File: src/rtl/uart_rx_core.sv
// uart_rx_core: parametrised UART receiver with mid-bit sampling, false-start
// rejection, parity/stop checking and a valid/ready character output with overrun.
module uart_rx_core #(
    parameter int CLK_DIV   = 10417,
    parameter int DATA_BITS = 8,
    parameter int PARITY    = 0,
    parameter int STOP_BITS = 1
) (
    input  logic                 clk,
    input  logic                 rst_n,
    input  logic                 rx_en,
    input  logic                 rxd,
    output logic [DATA_BITS-1:0] data_out,
    output logic                 data_valid,
    input  logic                 data_ready,
    output logic                 parity_err,
    output logic                 frame_err,
    output logic                 overrun,
    output logic                 busy
);
    localparam int CNT_W = $clog2(CLK_DIV);
    localparam int BIT_W = $clog2(DATA_BITS + 1);
    localparam logic [CNT_W-1:0] HALF_LAST = CNT_W'(CLK_DIV / 2 - 1);
    localparam logic [CNT_W-1:0] FULL_LAST = CNT_W'(CLK_DIV - 1);
    localparam logic [BIT_W-1:0] DATA_LAST = BIT_W'(DATA_BITS - 1);
    localparam logic [BIT_W-1:0] STOP_LAST = BIT_W'(STOP_BITS - 1);

    typedef enum logic [2:0] {
        S_IDLE,
        S_START,
        S_DATA,
        S_PARITY,
        S_STOP,
        S_WAIT_HIGH
    } state_t;

    state_t               state, state_next;
    logic                 rx_meta, rxs;
    logic [CNT_W-1:0]     cnt, cnt_next;
    logic [BIT_W-1:0]     bit_cnt, bit_next;
    logic [DATA_BITS-1:0] shift_reg;
    logic                 perr_acc, ferr_acc;
    logic                 shift_en, par_en, stop_en, deliver;
    logic                 stop_bad, par_calc;

    assign stop_bad = ferr_acc | ~rxs;
    assign par_calc = ^{shift_reg, rxs};
    assign busy     = (state != S_IDLE);

    always_ff @(posedge clk or negedge rst_n) begin
        if (!rst_n) begin
            rx_meta <= 1'b1;
            rxs     <= 1'b1;
            state   <= S_IDLE;
            cnt     <= '0;
            bit_cnt <= '0;
        end else begin
            rx_meta <= rxd;
            rxs     <= rx_meta;
            state   <= state_next;
            cnt     <= cnt_next;
            bit_cnt <= bit_next;
        end
    end

    // cnt restarts on every state entry and after every sample; bit_cnt counts
    // data bits in DATA and stop bits in STOP.
    always_comb begin
        state_next = state;
        cnt_next   = cnt + CNT_W'(1);
        bit_next   = bit_cnt;
        shift_en   = 1'b0;
        par_en     = 1'b0;
        stop_en    = 1'b0;
        deliver    = 1'b0;
        case (state)
            S_IDLE: begin
                cnt_next = '0;
                bit_next = '0;
                if (!rxs) state_next = S_START;
            end
            S_START: begin
                if (cnt == HALF_LAST) begin
                    cnt_next   = '0;
                    bit_next   = '0;
                    state_next = rxs ? S_IDLE : S_DATA;
                end
            end
            S_DATA: begin
                if (cnt == FULL_LAST) begin
                    cnt_next = '0;
                    shift_en = 1'b1;
                    if (bit_cnt == DATA_LAST) begin
                        bit_next   = '0;
                        state_next = (PARITY != 0) ? S_PARITY : S_STOP;
                    end else begin
                        bit_next = bit_cnt + BIT_W'(1);
                    end
                end
            end
            S_PARITY: begin
                if (cnt == FULL_LAST) begin
                    cnt_next   = '0;
                    par_en     = 1'b1;
                    state_next = S_STOP;
                end
            end
            S_STOP: begin
                if (cnt == FULL_LAST) begin
                    cnt_next = '0;
                    stop_en  = 1'b1;
                    if (bit_cnt == STOP_LAST) begin
                        bit_next   = '0;
                        deliver    = 1'b1;
                        state_next = stop_bad ? S_WAIT_HIGH : S_IDLE;
                    end else begin
                        bit_next = bit_cnt + BIT_W'(1);
                    end
                end
            end
            S_WAIT_HIGH: begin
                cnt_next = '0;
                if (rxs) state_next = S_IDLE;
            end
            default: begin
                state_next = S_IDLE;
                cnt_next   = '0;
                bit_next   = '0;
            end
        endcase
        // Disabling abandons any partial frame without producing flags or data.
        if (!rx_en) begin
            state_next = S_IDLE;
            cnt_next   = '0;
            bit_next   = '0;
            shift_en   = 1'b0;
            par_en     = 1'b0;
            stop_en    = 1'b0;
            deliver    = 1'b0;
        end
    end

    always_ff @(posedge clk or negedge rst_n) begin
        if (!rst_n) begin
            shift_reg  <= '0;
            perr_acc   <= 1'b0;
            ferr_acc   <= 1'b0;
            data_out   <= '0;
            data_valid <= 1'b0;
            parity_err <= 1'b0;
            frame_err  <= 1'b0;
            overrun    <= 1'b0;
        end else begin
            if (shift_en) shift_reg <= {rxs, shift_reg[DATA_BITS-1:1]};
            if (state == S_START) begin
                perr_acc <= 1'b0;
                ferr_acc <= 1'b0;
            end
            if (par_en) perr_acc <= (PARITY == 1) ? ~par_calc : par_calc;
            if (stop_en && !rxs) ferr_acc <= 1'b1;
            overrun <= 1'b0;
            // A held character is only replaced if it is being consumed this cycle.
            if (deliver) begin
                if (!data_valid || data_ready) begin
                    data_out   <= shift_reg;
                    parity_err <= perr_acc;
                    frame_err  <= stop_bad;
                    data_valid <= 1'b1;
                end else begin
                    overrun <= 1'b1;
                end
            end else if (data_valid && data_ready) begin
                data_valid <= 1'b0;
            end
        end
    end
endmodule

File: config.mk
export PLATFORM = ihp-sg13g2
export DESIGN_NAME = uart_rx_core
export DESIGN_NICKNAME = d
export VERILOG_FILES = /design/src/rtl/uart_rx_core.sv
export SDC_FILE = /design/constraint.sdc
export NUM_CORES = 1
export LEC_CHECK = 0
export ABC_AREA = 1
export BUFFER_PORTS_ARGS = -buffer_cell sg13g2_buf_4
export CORE_UTILIZATION = 43
export DETAILED_ROUTE_END_ITERATION = 16
export GPL_ROUTABILITY_DRIVEN = 0
export GPL_TIMING_DRIVEN = 1
export PLACE_DENSITY = 0.68
export SLEW_MARGIN = 20
export SYNTH_ARGS = -nofsm -noshare
export SYNTH_HDL_FRONTEND = slang
export SYNTH_SLANG_ARGS = --single-unit
File: constraint.sdc
create_clock -name clk -period 3.33 [get_ports clk]
set_input_delay 0.333 -clock clk [delete_from_list [all_inputs] [get_ports clk]]
set_output_delay 0.333 -clock clk [all_outputs]
set_load 0.02 [all_outputs]
## Word level (Yosys, flattened, before mapping)

Cells that the tools add are included.

- Register bits: 45
- Input port bits: 5
- Output and inout port bits: 13
- Word-level logic and storage cells: 95

- Add/sub/neg operators: 2
- Eq/ne operators: 18
- Mux-type cells: 42
- Bitwise logic cells: 2
- Reduce and logical (&&, ||, !) cells: 18

Operators with widths:

| operator | number |
|---|---|
| $mux 14 | 3 |
| $mux 3 | 10 |
| $pmux 14 s2 | 1 |
| $mux 4 | 6 |
| $ne 3x3->1 const B | 8 |
| $mux 1 | 19 |
| $pmux 3 s6 | 1 |
| $pmux 4 s4 | 1 |
| $add 14x1->14 const B | 1 |
| $eq 14x13->1 const B | 1 |
| $eq 14x14->1 const B | 1 |
| $reduce_xor 9->1 | 1 |
| $reduce_and 8->1 | 1 |
| $eq 3x2->1 const B | 2 |
| $eq 3x3->1 const B | 2 |
| $reduce_bool 2->1 | 3 |
| $add 4x1->4 const B | 1 |
| $eq 4x3->1 const B | 1 |
| $logic_not 4->1 | 1 |
| $reduce_and 2->1 | 2 |
| $reduce_and 4->1 | 1 |
| $eq 3x1->1 const B | 1 |
| $logic_not 3->1 | 1 |
| $reduce_bool 3->1 | 1 |
| 10 further kinds | 12 |

## Longest topological paths before layout

Gate-level depths: netlist of run 1.

- Word-level depth: 7
- Mapped depth: 10

## Worst setup path before layout of run 1

Ideal clock, no wire load.

- Kind: register to register
- Start point: register cnt[0]
- End point: register cnt[13]
- Setup time: 0.119 ns
- Data arrival time: 1.033 ns
- Required time: 3.211 ns
- Path slack: 2.178 ns
- Cell stages (with the launch flop): 8
- Buffers on the path: 0
- Clock period less this slack: 1.152 ns
- Path through: dfrbpq_1 -> nand3_1 -> nor3_2 -> nand4_1 -> nor3_2 -> nand3_1 -> nand2_1 -> nor2b_2

- Cells in the longest elaborated chain, start to end: 4
- Elaborated cells between the ends (all ways): 7
- Those cells by class: 1 x add/sub; 2 x eq/ne; 4 x mux

Ends and longest elaborated chain:

| what | RTL line | RTL |
|---|---|---|
| start: declaration | 39 | `logic [CNT_W-1:0] cnt, cnt_next;` |
| start signal: assignment | 61 | `cnt <= cnt_next;` |
| $add 14x1->14 (tied with other cells) | 70 | `cnt_next = cnt + CNT_W'(1);` |
| $mux 14, on equally long branches | - |  |
| $pmux 14 s2 * | 76 | `case (state)` |
| $mux 14 * | 132 | `if (!rx_en) begin` |
| via cnt_next[13] | 39 |  |

The timed path passes the listed nets; every way through them passes the cells marked *.
A chain may end at the register's enable or synchronous reset.

## Worst setup path in the final report of run 1

- Start point: register state[2]
- End point: register frame_err

- Cells in the longest elaborated chain, start to end: 4

Ends and longest elaborated chain:

| what | RTL line | RTL |
|---|---|---|
| start: declaration | 37 | `state_t state, state_next;` |
| start signal: assignment | 60 | `state <= state_next;` |
| $eq 3x3->1 | 76 |  |
| $mux 1 | 76 |  |
| $mux 1 | 132 |  |
| $reduce_and 2->1 (no source line) | - |  |
| end signal: assignment | 167 | `frame_err <= stop_bad;` |
| end: declaration | 17 | `output logic frame_err,` |

Every way passes these cells.

==> results of run 1 <==
area by class of cell:
type	count	area, um2	share of cell area [%]
flip-flops and latches	45	2200	50.0
multi-input cells	169	1500	34.0
repair buffers	27	319	7.24
inverters	44	240	5.43
clock buffers	9	131	2.96
clock inverters	3	16.3	0.370
power by group:
group | switching [mW] | internal (mW)
Sequential | 0.0192 | 0.768
Combinational | 0.104 | 0.0564
Clock | 0.112 | 0.102
worst max-delay path, stage by stage, from the launching register on:
cell      delay, ns
dfrbpq_1       0.24
inv_1          0.05
nor3_1         0.21
inv_1          0.15
nor4_2         0.19
nand2_1        0.20
buf_1          0.17
buf_1          0.17
nand2_1        0.06
o21ai_1        0.06
per-stage QoR:
| step | util [%] | total power, mW | setup WS (ns) | instances | hold WS (ns) |
|---|---|---|---|---|---|
| after detailed placement | 47.2 | 0.958 | 1.73 | 285 | 0.188 |
| after CTS | 48.9 | 1.17 | 1.71 | 297 | 0.200 |
| after global routing | 48.9 | 1.22 | 1.50 | 297 | 0.202 |
| after floorplan | - | 0.899 | 2.18 | 261 | 0.184 |
| after global placement | 47.2 | 0.956 | 1.77 | 285 | 0.188 |
| final | 48.9 | 1.16 | 1.71 | 297 | 0.199 |
layout by cell type, fill, tap and decap left out:
| cell | instances |
|---|---|
| dfrbpq_1 | 45 |
| nor3_1 | 16 |
| nor2b_2 | 1 |
| o21ai_1 | 25 |
| inv_1 | 47 |
| nor2b_1 | 2 |
| a21oi_1 | 8 |
| and2_1 | 3 |
| nand4_1 | 4 |
| buf_4 | 26 |
| buf_1 | 10 |
| nor4_1 | 2 |
| xor2_1 | 2 |
| nor2_1 | 30 |
| nand3b_1 | 2 |
| a221oi_1 | 1 |
| nand2b_1 | 4 |
| nand2_1 | 47 |
| nor3_2 | 2 |
| xnor2_1 | 7 |
| nor4_2 | 1 |
| nand3_1 | 10 |
| nand2_2 | 2 |
routing by layer:
metal | up-vias | track usage, %
Metal1 | 943 | -
Metal2 | 696 | 13.1
Metal3 | 14 | 7.51
Metal4 | 0 | 0
Metal5 | - | 0
worst max-delay path by stage:
stage                  endpoint  depth (start not counted)      from
floorplan               cnt[13]                          7    cnt[0]
global placement    data_out[5]                          8  state[2]
global route          frame_err                          9  state[2]
detailed placement    frame_err                          9  state[2]
finish                frame_err                          9  state[2]
CTS                   frame_err                          9  state[2]
cells by family (layout without fill, tap and decap cells):
| kind of cell | after synthesis | in the layout | synth area share [%] |
|---|---|---|---|
| AOI/OAI and AO/OA | 34 | 34 | 7.90 |
| xor gates and xnor gates | 9 | 9 | 3.29 |
| buffers and inverters | 47 | 83 | 6.80 |
| DFF | 45 | 45 | 55.5 |
| and+or+nand+nor | 126 | 126 | 26.6 |
==> reports/metrics.cfg, run 1 <==
[detailed_routing]
drt_pass1_iterations=4
drt-metal2-wl_mm=3.13
drc=0
dr_total_vias=1653
wl_metal4_um=68
viasPerCell=5.57
final_antenna_net_count=0
wl_metal3_mm=2.44
first_iter_violations=75
wl_per_cell_um=19.0
wl_mm=5.64
dr.max_layer_used=Metal4

[layout]
fill_cells=527
area_delta_synth_final_pct=11.0
drive_gt1_share_pct=10.8
antenna_cells=0
stdcell_area_um2=4410
largest_reg_flops=14
fin_nets=301

[sta]
fin_crit_ns=1.62
rsz0062_at_grt=no
fin_setup_tns_ns=0
fin_crit_sh_pct=48.8
maxSlewViolCount=0
slew_headroom_pct=89.8
skew_ns=0.00515
worst_pin_slew_ns=0.255
drv_fanout=0
hold_viol_final=0
max_clock_freq_mhz=616
setup_violations=0

[setup_path]
cp.required_ns=3.43
r2r_start=state[2]
r2r_slack_ns=1.71
cp.arrival_ns=1.72
critPathKind=reg -> reg
crit_fanout=8
end_kind=flop
timing.rr.end=frame_err
start_kind=flop
ff2ff_path_depth=9

[yosys]
yosysTopAreaCell=dfrbpq_1
ys.warnings.count=1
yosysSeqAreaShare_pct=55.5
synthDominantCellAreaShare_pct=55.5
netlist_area_um2=3980
synth.avg_cell_area_um2=15.2
synth_common_cells=47 x nand2_1, 45 x dfrbpq_1, 44 x inv_1
synthTopCellsByArea=dfrbpq_1 55%, nand2_1 8.6%, inv_1 6.0%
synthFlopType=dfrbpq_1
ys_types=24
syn_nets=266
yosysMostFrequentCell=nand2_1
synthCells=261
ys_seq_elements=45

[placement]
placed_area_um2=4260
numPortBuffers=17
post-dp-hpwl_mm=4.46

[pwr]
power.density_nw_per_um2=263
leakage_nw=309
peakVddDrop_mv=1.65

[min_path]
hold_path_end=rxs
min_from=rx_meta
hold_class=reg -> reg
holdPathStages=0

[floorplan]
coreArea_um2=9030
initial_utilization_pct=44.0
die_y_um=131
rows=25
io_pins=18
taps=0
dieWidth_um=131
dieArea_um2=17200

[clocking]
postCtsSetupBuffers=0
clock_sink_count=45
post_cts_resized=0
insertion_delay_ns=0.23
ctsHoldBuffers=0
cts-root-buf=buf_4
clk_pin_slew_ns=0.05
cts_buffers=9
clk_path_buf_depth=2
cts_tree=built
htree_levels=3

[grt]
grt_usage_pct=4.96
grt_pass1_vias=1698
antenna_found_initial=0
overflow=0
grt_max_degree=9
grt_pass1_wl_mm=9.78

[flow_run]
maxCapViolations=0

[run_status]
status=completed

Note: power is estimated with default switching activity, not from simulation.
==> run 2, diff against run 1 <==
--- a/config.mk
+++ b/config.mk
@@ -11,7 +11,7 @@
 export DETAILED_ROUTE_END_ITERATION = 16
 export GPL_ROUTABILITY_DRIVEN = 0
 export GPL_TIMING_DRIVEN = 1
-export PLACE_DENSITY = 0.68
+export PLACE_DENSITY = 0.71
 export SLEW_MARGIN = 20
 export SYNTH_ARGS = -nofsm -noshare
 export SYNTH_HDL_FRONTEND = slang
==> constraint.sdc (replaced) <==
create_clock -name clk -period 1.4 [get_ports clk]
set_input_delay 0.14 -clock clk [delete_from_list [all_inputs] [get_ports clk]]
set_output_delay 0.14 -clock clk [all_outputs]
set_load 0.02 [all_outputs]
==> run 2 against run 1 <==
Against the previous run:
- first-iteration DRC count rose by 25%
- fmax rose by 28%
- worst hold slack got worse by 0.099 ns
- sequential share of layout area fell by 1.7 points
- total power rose by 140%
==> reports/metrics.cfg, run 2 (synthesis results as in run 1) <==
[setup_path]
slowest_stage=dfrbpq_1
cp.arrival_ns=1.38  ; -0.34 ns
cp.required_ns=1.51  ; -1.92 ns
r2r_start=cnt[0]
start_kind=flop
max_stage_delay_ns=0.21  ; -0.03 ns
critPathKind=reg -> reg
startpoint=cnt[0]
crit_chain=nand3_1, buf_1, nor4_1, nor2_2, a21oi_2, nand2_2, nor2_1, a21oi_1
end_kind=flop
crit_fanout=8  ; unchanged

[clocking]
cts-root-buf=buf_4
cts_tree=built
htree_levels=3  ; unchanged
clk_path_buf_depth=2  ; unchanged
clk_pin_slew_ns=0.05  ; about the same
clock_sink_count=45  ; unchanged
insertion_delay_ns=0.23  ; about the same
cts_buffers=9  ; unchanged

[floorplan]
io_pins=18  ; unchanged
taps=0  ; unchanged
die_y_um=131  ; unchanged
coreArea_um2=9030  ; unchanged
dieArea_um2=17200  ; unchanged
dieWidth_um=131  ; unchanged
initial_utilization_pct=44.0  ; unchanged
rows=25  ; unchanged

[grt]
grt_pass1_wl_mm=10.1  ; +3.1%
antenna_found_initial=0  ; unchanged
grt_usage_pct=5.11  ; +0.15 points
grt_max_degree=9  ; unchanged
overflow=0  ; unchanged
grt_pass1_vias=1837  ; +8.2%

[detailed_routing]
wl_mm=5.89  ; +4.3%
wl_per_cell_um=19.0  ; about the same
drt_pass1_iterations=4  ; unchanged
final_antenna_net_count=0  ; unchanged
drt-metal2-wl_mm=3.21  ; +2.5%
viasPerCell=5.66  ; +1.7%
first_iter_violations=94  ; +25%
wl_metal3_mm=2.59  ; +6.1%
drc=0  ; unchanged
dr_total_vias=1755  ; +6.2%
wl_metal4_um=84  ; +24%

[sta]
maxSlewViolCount=0  ; unchanged
fin_ws_ns=0.134  ; -1.57 ns
skew_ns=0.00713  ; +0.00198 ns
slew_headroom_pct=91.3  ; +1.4 points
fin_crit_ns=1.27  ; -0.358 ns
max_clock_freq_mhz=790  ; +28%
worst_pin_slew_ns=0.218  ; -0.0360 ns
hold_viol_final=0  ; unchanged
setup_violations=0  ; unchanged
fin_crit_sh_pct=90.4  ; +42 points
drv_fanout=0  ; unchanged

[layout]
final_common_cell=inv_1
drive_gt1_share_pct=15.5  ; +4.7 points
stdcell_area_um2=4580  ; +3.8%
antenna_cells=0  ; unchanged
fin_nets=314  ; +4.3%
area_delta_synth_final_pct=15.2
fill_cells=540  ; +2.5%
largest_reg_flops=14  ; unchanged
final_cell_mix=46 x inv_1, 44 x nand2_1, 43 x dfrbpq_1

[placement]
post-dp-hpwl_mm=4.48  ; +0.31%
placed_area_um2=4330  ; +1.7%
numPortBuffers=17  ; unchanged
pre_cts_slack_ns=0.0725  ; -1.66 ns

[flow_run]
maxCapViolations=0  ; unchanged

[pwr]
pwr-share-comb_pct=14.2  ; +0.4 points
p_sw_mw=0.582  ; +150%
p_int_mw=2.21  ; +140%
peakVddDrop_mv=6.11  ; +270%
leakage_nw=296  ; -4.3%
power.density_nw_per_um2=610  ; +130%
p_clk_share_pct=18.7  ; +0.2 points
switching_share_pct=20.8  ; +0.60 points
sequentialPowerShare_pct=67.1  ; -0.7 points

[run_status]
status=completed

[min_path]
hold_class=in -> async

run 2: changes by cell type in the layout (fill, tap and decap cells not counted), moves of 2 or more:
cell      previous run  this run
buf_1               10        18
buf_2                0         3
nand2_1             47        44
nand2_2              2         5
nor2_1              30        27
nor2_2               0         3
dfrbpq_1            45        43
dfrbpq_2             0         2
run 2: layout make-up:
class	instances	area (um2)	area share, %
multi-input combinational	169	1550	33.8
sequential	45	2210	48.2
inverter	44	241	5.27
clock inverter	3	16.3	0.357
clock buffer	9	131	2.85
timing repair buffer	40	435	9.51
run 2: power groups by stage:
stage	registers [mW]	logic, mW	clock network, mW
floorplan	1.89	0.248	0
global placement	1.89	0.387	0
detailed placement	1.89	0.390	0
CTS	1.87	0.394	0.545
global route	1.88	0.450	0.592
finish	1.87	0.397	0.523
run 2: worst max-delay path: cells and delay by family, from the launching register on:
kind                   cells  cell delay, ns
buffers and inverters      1            0.11
AO/OA/AOI/OAI              2            0.16
AND/OR/NAND/NOR            5            0.65
flip-flops                 1            0.21
run 2: worst paths after layout:
path                                    end  slack, ns  cells past startpoint
worst max-delay path             bit_cnt[0]       0.13                      8
worst max register to register   bit_cnt[0]       0.13                      8
min in group clk                    overrun       0.13                      3
worst min-delay path                rx_meta       0.10                      1
worst min register to register          rxs       0.20                      0
max in group asynchronous       data_out[0]       0.85                      3
run 2: routing by layer:
| layer | GRT usage [%] | up-vias | part of all wire, % |
|---|---|---|---|
| Metal5 | 0 | - | 0 |
| Metal4 | 0 | 0 | 1.4 |
| Metal3 | 7.81 | 17 | 44 |
| Metal2 | 13.4 | 772 | 54 |
| Metal1 | - | 966 | - |
run 2: metrics by stage:
step / instances / power (mW) / hold WS, ns / util (%) / TNS (ns)
after floorplan: 261 / 2.14 / 0.184 / - / 0
after global placement: 294 / 2.28 / 0.186 / 48.0 / 0
after detailed placement: 294 / 2.28 / 0.185 / 48.0 / 0
after CTS: 306 / 2.81 / 0.00764 / 49.6 / 0
after global routing: 310 / 2.92 / 0.0794 / 50.7 / -0.0192
final: 310 / 2.79 / 0.100 / 50.7 / 0
run 2: what timing repair did:
| action | 4_1_cts | 5_1_grt |
|---|---|---|
| setup buffers | 0 | 3 |
| endpoints found under the hold margin | 0 | 1 |
| gates resized for setup | 0 | 14 |
| hold buffers | 0 | 1 |
| setup endpoints to repair | 0 | 27 |
==> run 3, diff against run 2 <==
--- a/config.mk
+++ b/config.mk
@@ -5,13 +5,12 @@
 export SDC_FILE = /design/constraint.sdc
 export NUM_CORES = 1
 export LEC_CHECK = 0
-export ABC_AREA = 1
 export BUFFER_PORTS_ARGS = -buffer_cell sg13g2_buf_4
 export CORE_UTILIZATION = 43
 export DETAILED_ROUTE_END_ITERATION = 16
 export GPL_ROUTABILITY_DRIVEN = 0
 export GPL_TIMING_DRIVEN = 1
-export PLACE_DENSITY = 0.71
+export PLACE_DENSITY = 0.7
 export SLEW_MARGIN = 20
 export SYNTH_ARGS = -nofsm -noshare
 export SYNTH_HDL_FRONTEND = slang
==> run 3 against run 2 <==
Against the previous run:
- clock power down 0.8%
- synthesized cell count fell by 11%
- flip-flop and latch count is the same
- critical path type unchanged
- critical endpoint is now data_out[7]
- largest cell class unchanged
- highest routed layer unchanged
==> reports/metrics.cfg, run 3 <==
[layout]
post-route-util_pct=51.3  ; +0.63 points
fill_cells=509  ; -5.7%
largest_reg_flops=14  ; unchanged
fin_nets=285  ; -9.2%
antenna_cells=0  ; unchanged
final_common_cell=dfrbpq_1
stdcell_area_um2=4800  ; +4.8%
multiInputGateArea_um2=1950  ; +26%
fin_cells=281  ; -9.4%
final_cell_mix=45 x dfrbpq_1, 28 x buf_4, 25 x nor2_1
drive_gt1_share_pct=16.4  ; +0.89 points
area_delta_synth_final_pct=12.8
seq_area_um2=2200  ; -0.16%

[floorplan]
coreArea_um2=9340  ; +3.5%
rows=25  ; unchanged
dieArea_um2=18100  ; +5.1%
die_y_um=134  ; +2.5%
taps=0  ; unchanged
dieWidth_um=134  ; +2.5%
initial_utilization_pct=45.5  ; +1.5 points
io_pins=18  ; unchanged

[yosys]
synth.avg_cell_area_um2=18.2  ; +20%
synthFlopType=dfrbpq_1
yosysMostFrequentCell=dfrbpq_1
synthCells=233  ; -11%
syn_nets=238  ; -11%
ys_seq_elements=45  ; unchanged
synthDominantCellAreaShare_pct=51.9  ; -3.6 points
ys.warnings.count=1  ; unchanged
netlist_area_um2=4250  ; +6.9%
synthTopCellsByArea=dfrbpq_1 52%, mux2_1 7.7%, nor2_1 4.3%
yosysTopAreaCell=dfrbpq_1
ys_types=33  ; +38%
yosysSeqAreaShare_pct=51.9  ; -3.6 points
synth_common_cells=45 x dfrbpq_1, 25 x nor2_1, 18 x mux2_1

[detailed_routing]
wl_metal3_mm=2.86  ; +10%
first_iter_violations=128  ; +36%
final_antenna_net_count=0  ; unchanged
drt_pass1_iterations=4  ; unchanged
wl_mm=6.62  ; +12%
drc=0  ; unchanged
wl_metal4_um=277  ; +230%
viasPerCell=6.23  ; +10%
wl_per_cell_um=23.5  ; +24%
drt-metal2-wl_mm=3.48  ; +8.4%
dr_total_vias=1752  ; -0.17%

[grt]
antenna_found_initial=0  ; unchanged
overflow=0  ; unchanged
grt_pass1_wl_mm=11.0  ; +9.3%
grt_pass1_vias=1840  ; +0.16%
grt_max_degree=9  ; unchanged
grt_usage_pct=5.55  ; +0.44 points

[setup_path]
max_stage_delay_ns=0.21  ; about the same
crit_fanout=8  ; unchanged
cp_top_family=simple AND/OR/NAND/NOR gates
start_kind=flop
worstPathBufferInverterCount=2  ; +1
critPathKind=reg -> reg
crit_chain=or2_1, nor4_2, nand4_1, buf_2, nand2b_1, buf_4, mux2_1
cp.arrival_ns=1.42  ; +0.04 ns
end_kind=flop
slowest_stage=dfrbpq_1
cp.required_ns=1.51  ; about the same

[placement]
pre_cts_slack_ns=-0.0475  ; -0.120 ns
numPortBuffers=17  ; unchanged
post-dp-hpwl_mm=5.11  ; +14%
dp_cells=268  ; -8.8%
placed_area_um2=4600  ; +6.0%

[pwr]
leakage_nw=309  ; +4.4%
power_mw=2.75  ; -1.5%
power.density_nw_per_um2=574  ; -6.0%
peakVddDrop_mv=3.93  ; -36%

[sta]
fin_setup_tns_ns=0  ; unchanged
max_clock_freq_mhz=762  ; -3.6%
hold_viol_final=0  ; unchanged
worst_hold_slack_ns=0.0315  ; -0.0687 ns
fin_crit_sh_pct=93.8  ; +3.3 points
fin_crit_ns=1.31  ; +0.0467 ns
maxSlewViolCount=0  ; unchanged
slew_headroom_pct=87.4  ; -3.9 points
skew_ns=0.00728  ; +0.000155 ns
worst_pin_slew_ns=0.317  ; +0.0984 ns
setup_violations=0  ; unchanged
drv_fanout=0  ; unchanged
fin_ws_ns=0.0874  ; -0.0467 ns

[run_status]
status=completed

[clocking]
clk_pin_slew_ns=0.05  ; about the same
cts-root-buf=buf_4
ctsHoldBuffers=0  ; unchanged
cts_buffers=9  ; unchanged
htree_levels=3  ; unchanged
clk_path_buf_depth=2  ; unchanged
clock_sink_count=45  ; unchanged
cts_tree=built
insertion_delay_ns=0.23  ; about the same

[flow_run]
maxCapViolations=0  ; unchanged

[min_path]
hold_class=in -> reg

run 3: report_power, final:
part           switching, mW  internal, mW
logic                  0.244         0.151
clock network          0.276         0.243
registers             0.0429          1.79
run 3: metal layers:
layer / vias up / part of all wire, % / GRT usage [%]
Metal2: 778 / 53 / 14.3
Metal3: 38 / 43 / 8.56
Metal5: - / 0 / 0
Metal4: 0 / 4.2 / 0
Metal1: 936 / - / -
run 3: area by class of cell:
type | count | share of cell area (%)
multi-input cells | 173 | 40.5
inverters | 9 | 1.02
clock inverters | 3 | 0.340
flip-flops and latches | 45 | 46.0
repair buffers | 42 | 9.42
clock buffers | 9 | 2.72
run 3: cell families (layout without fill, tap and decap cells):
logic type             after synthesis  after routing  synth area share [%]
AO/OA/AOI/OAI                       31             31                  7.38
multiplexers                        18             18                  7.68
flip-flops                          45             45                  51.9
AND/OR/NAND/NOR                    103            103                  22.6
XOR/XNOR                            21             21                  7.17
buffers and inverters               15             63                  3.29
run 3: worst paths after layout:
| path | from | to | slack [ns] | cells past startpoint |
|---|---|---|---|---|
| worst max-delay path | cnt[8] | data_out[7] | 0.09 | 7 |
| worst min-delay path | rxd | rx_meta | 0.03 | 2 |
| worst max register to register | cnt[8] | data_out[7] | 0.09 | 7 |
| worst min register to register | rx_meta | rxs | 0.20 | 0 |
| max in group asynchronous | rst_n | data_valid | 0.88 | 3 |
| min in group asynchronous | rst_n | cnt[4] | 0.10 | 1 |
run 3: repair_timing:
action	in CTS	in global routing
setup endpoints to repair	8	24
gates resized for setup	1	5
pin swaps	0	1
setup buffers	0	1
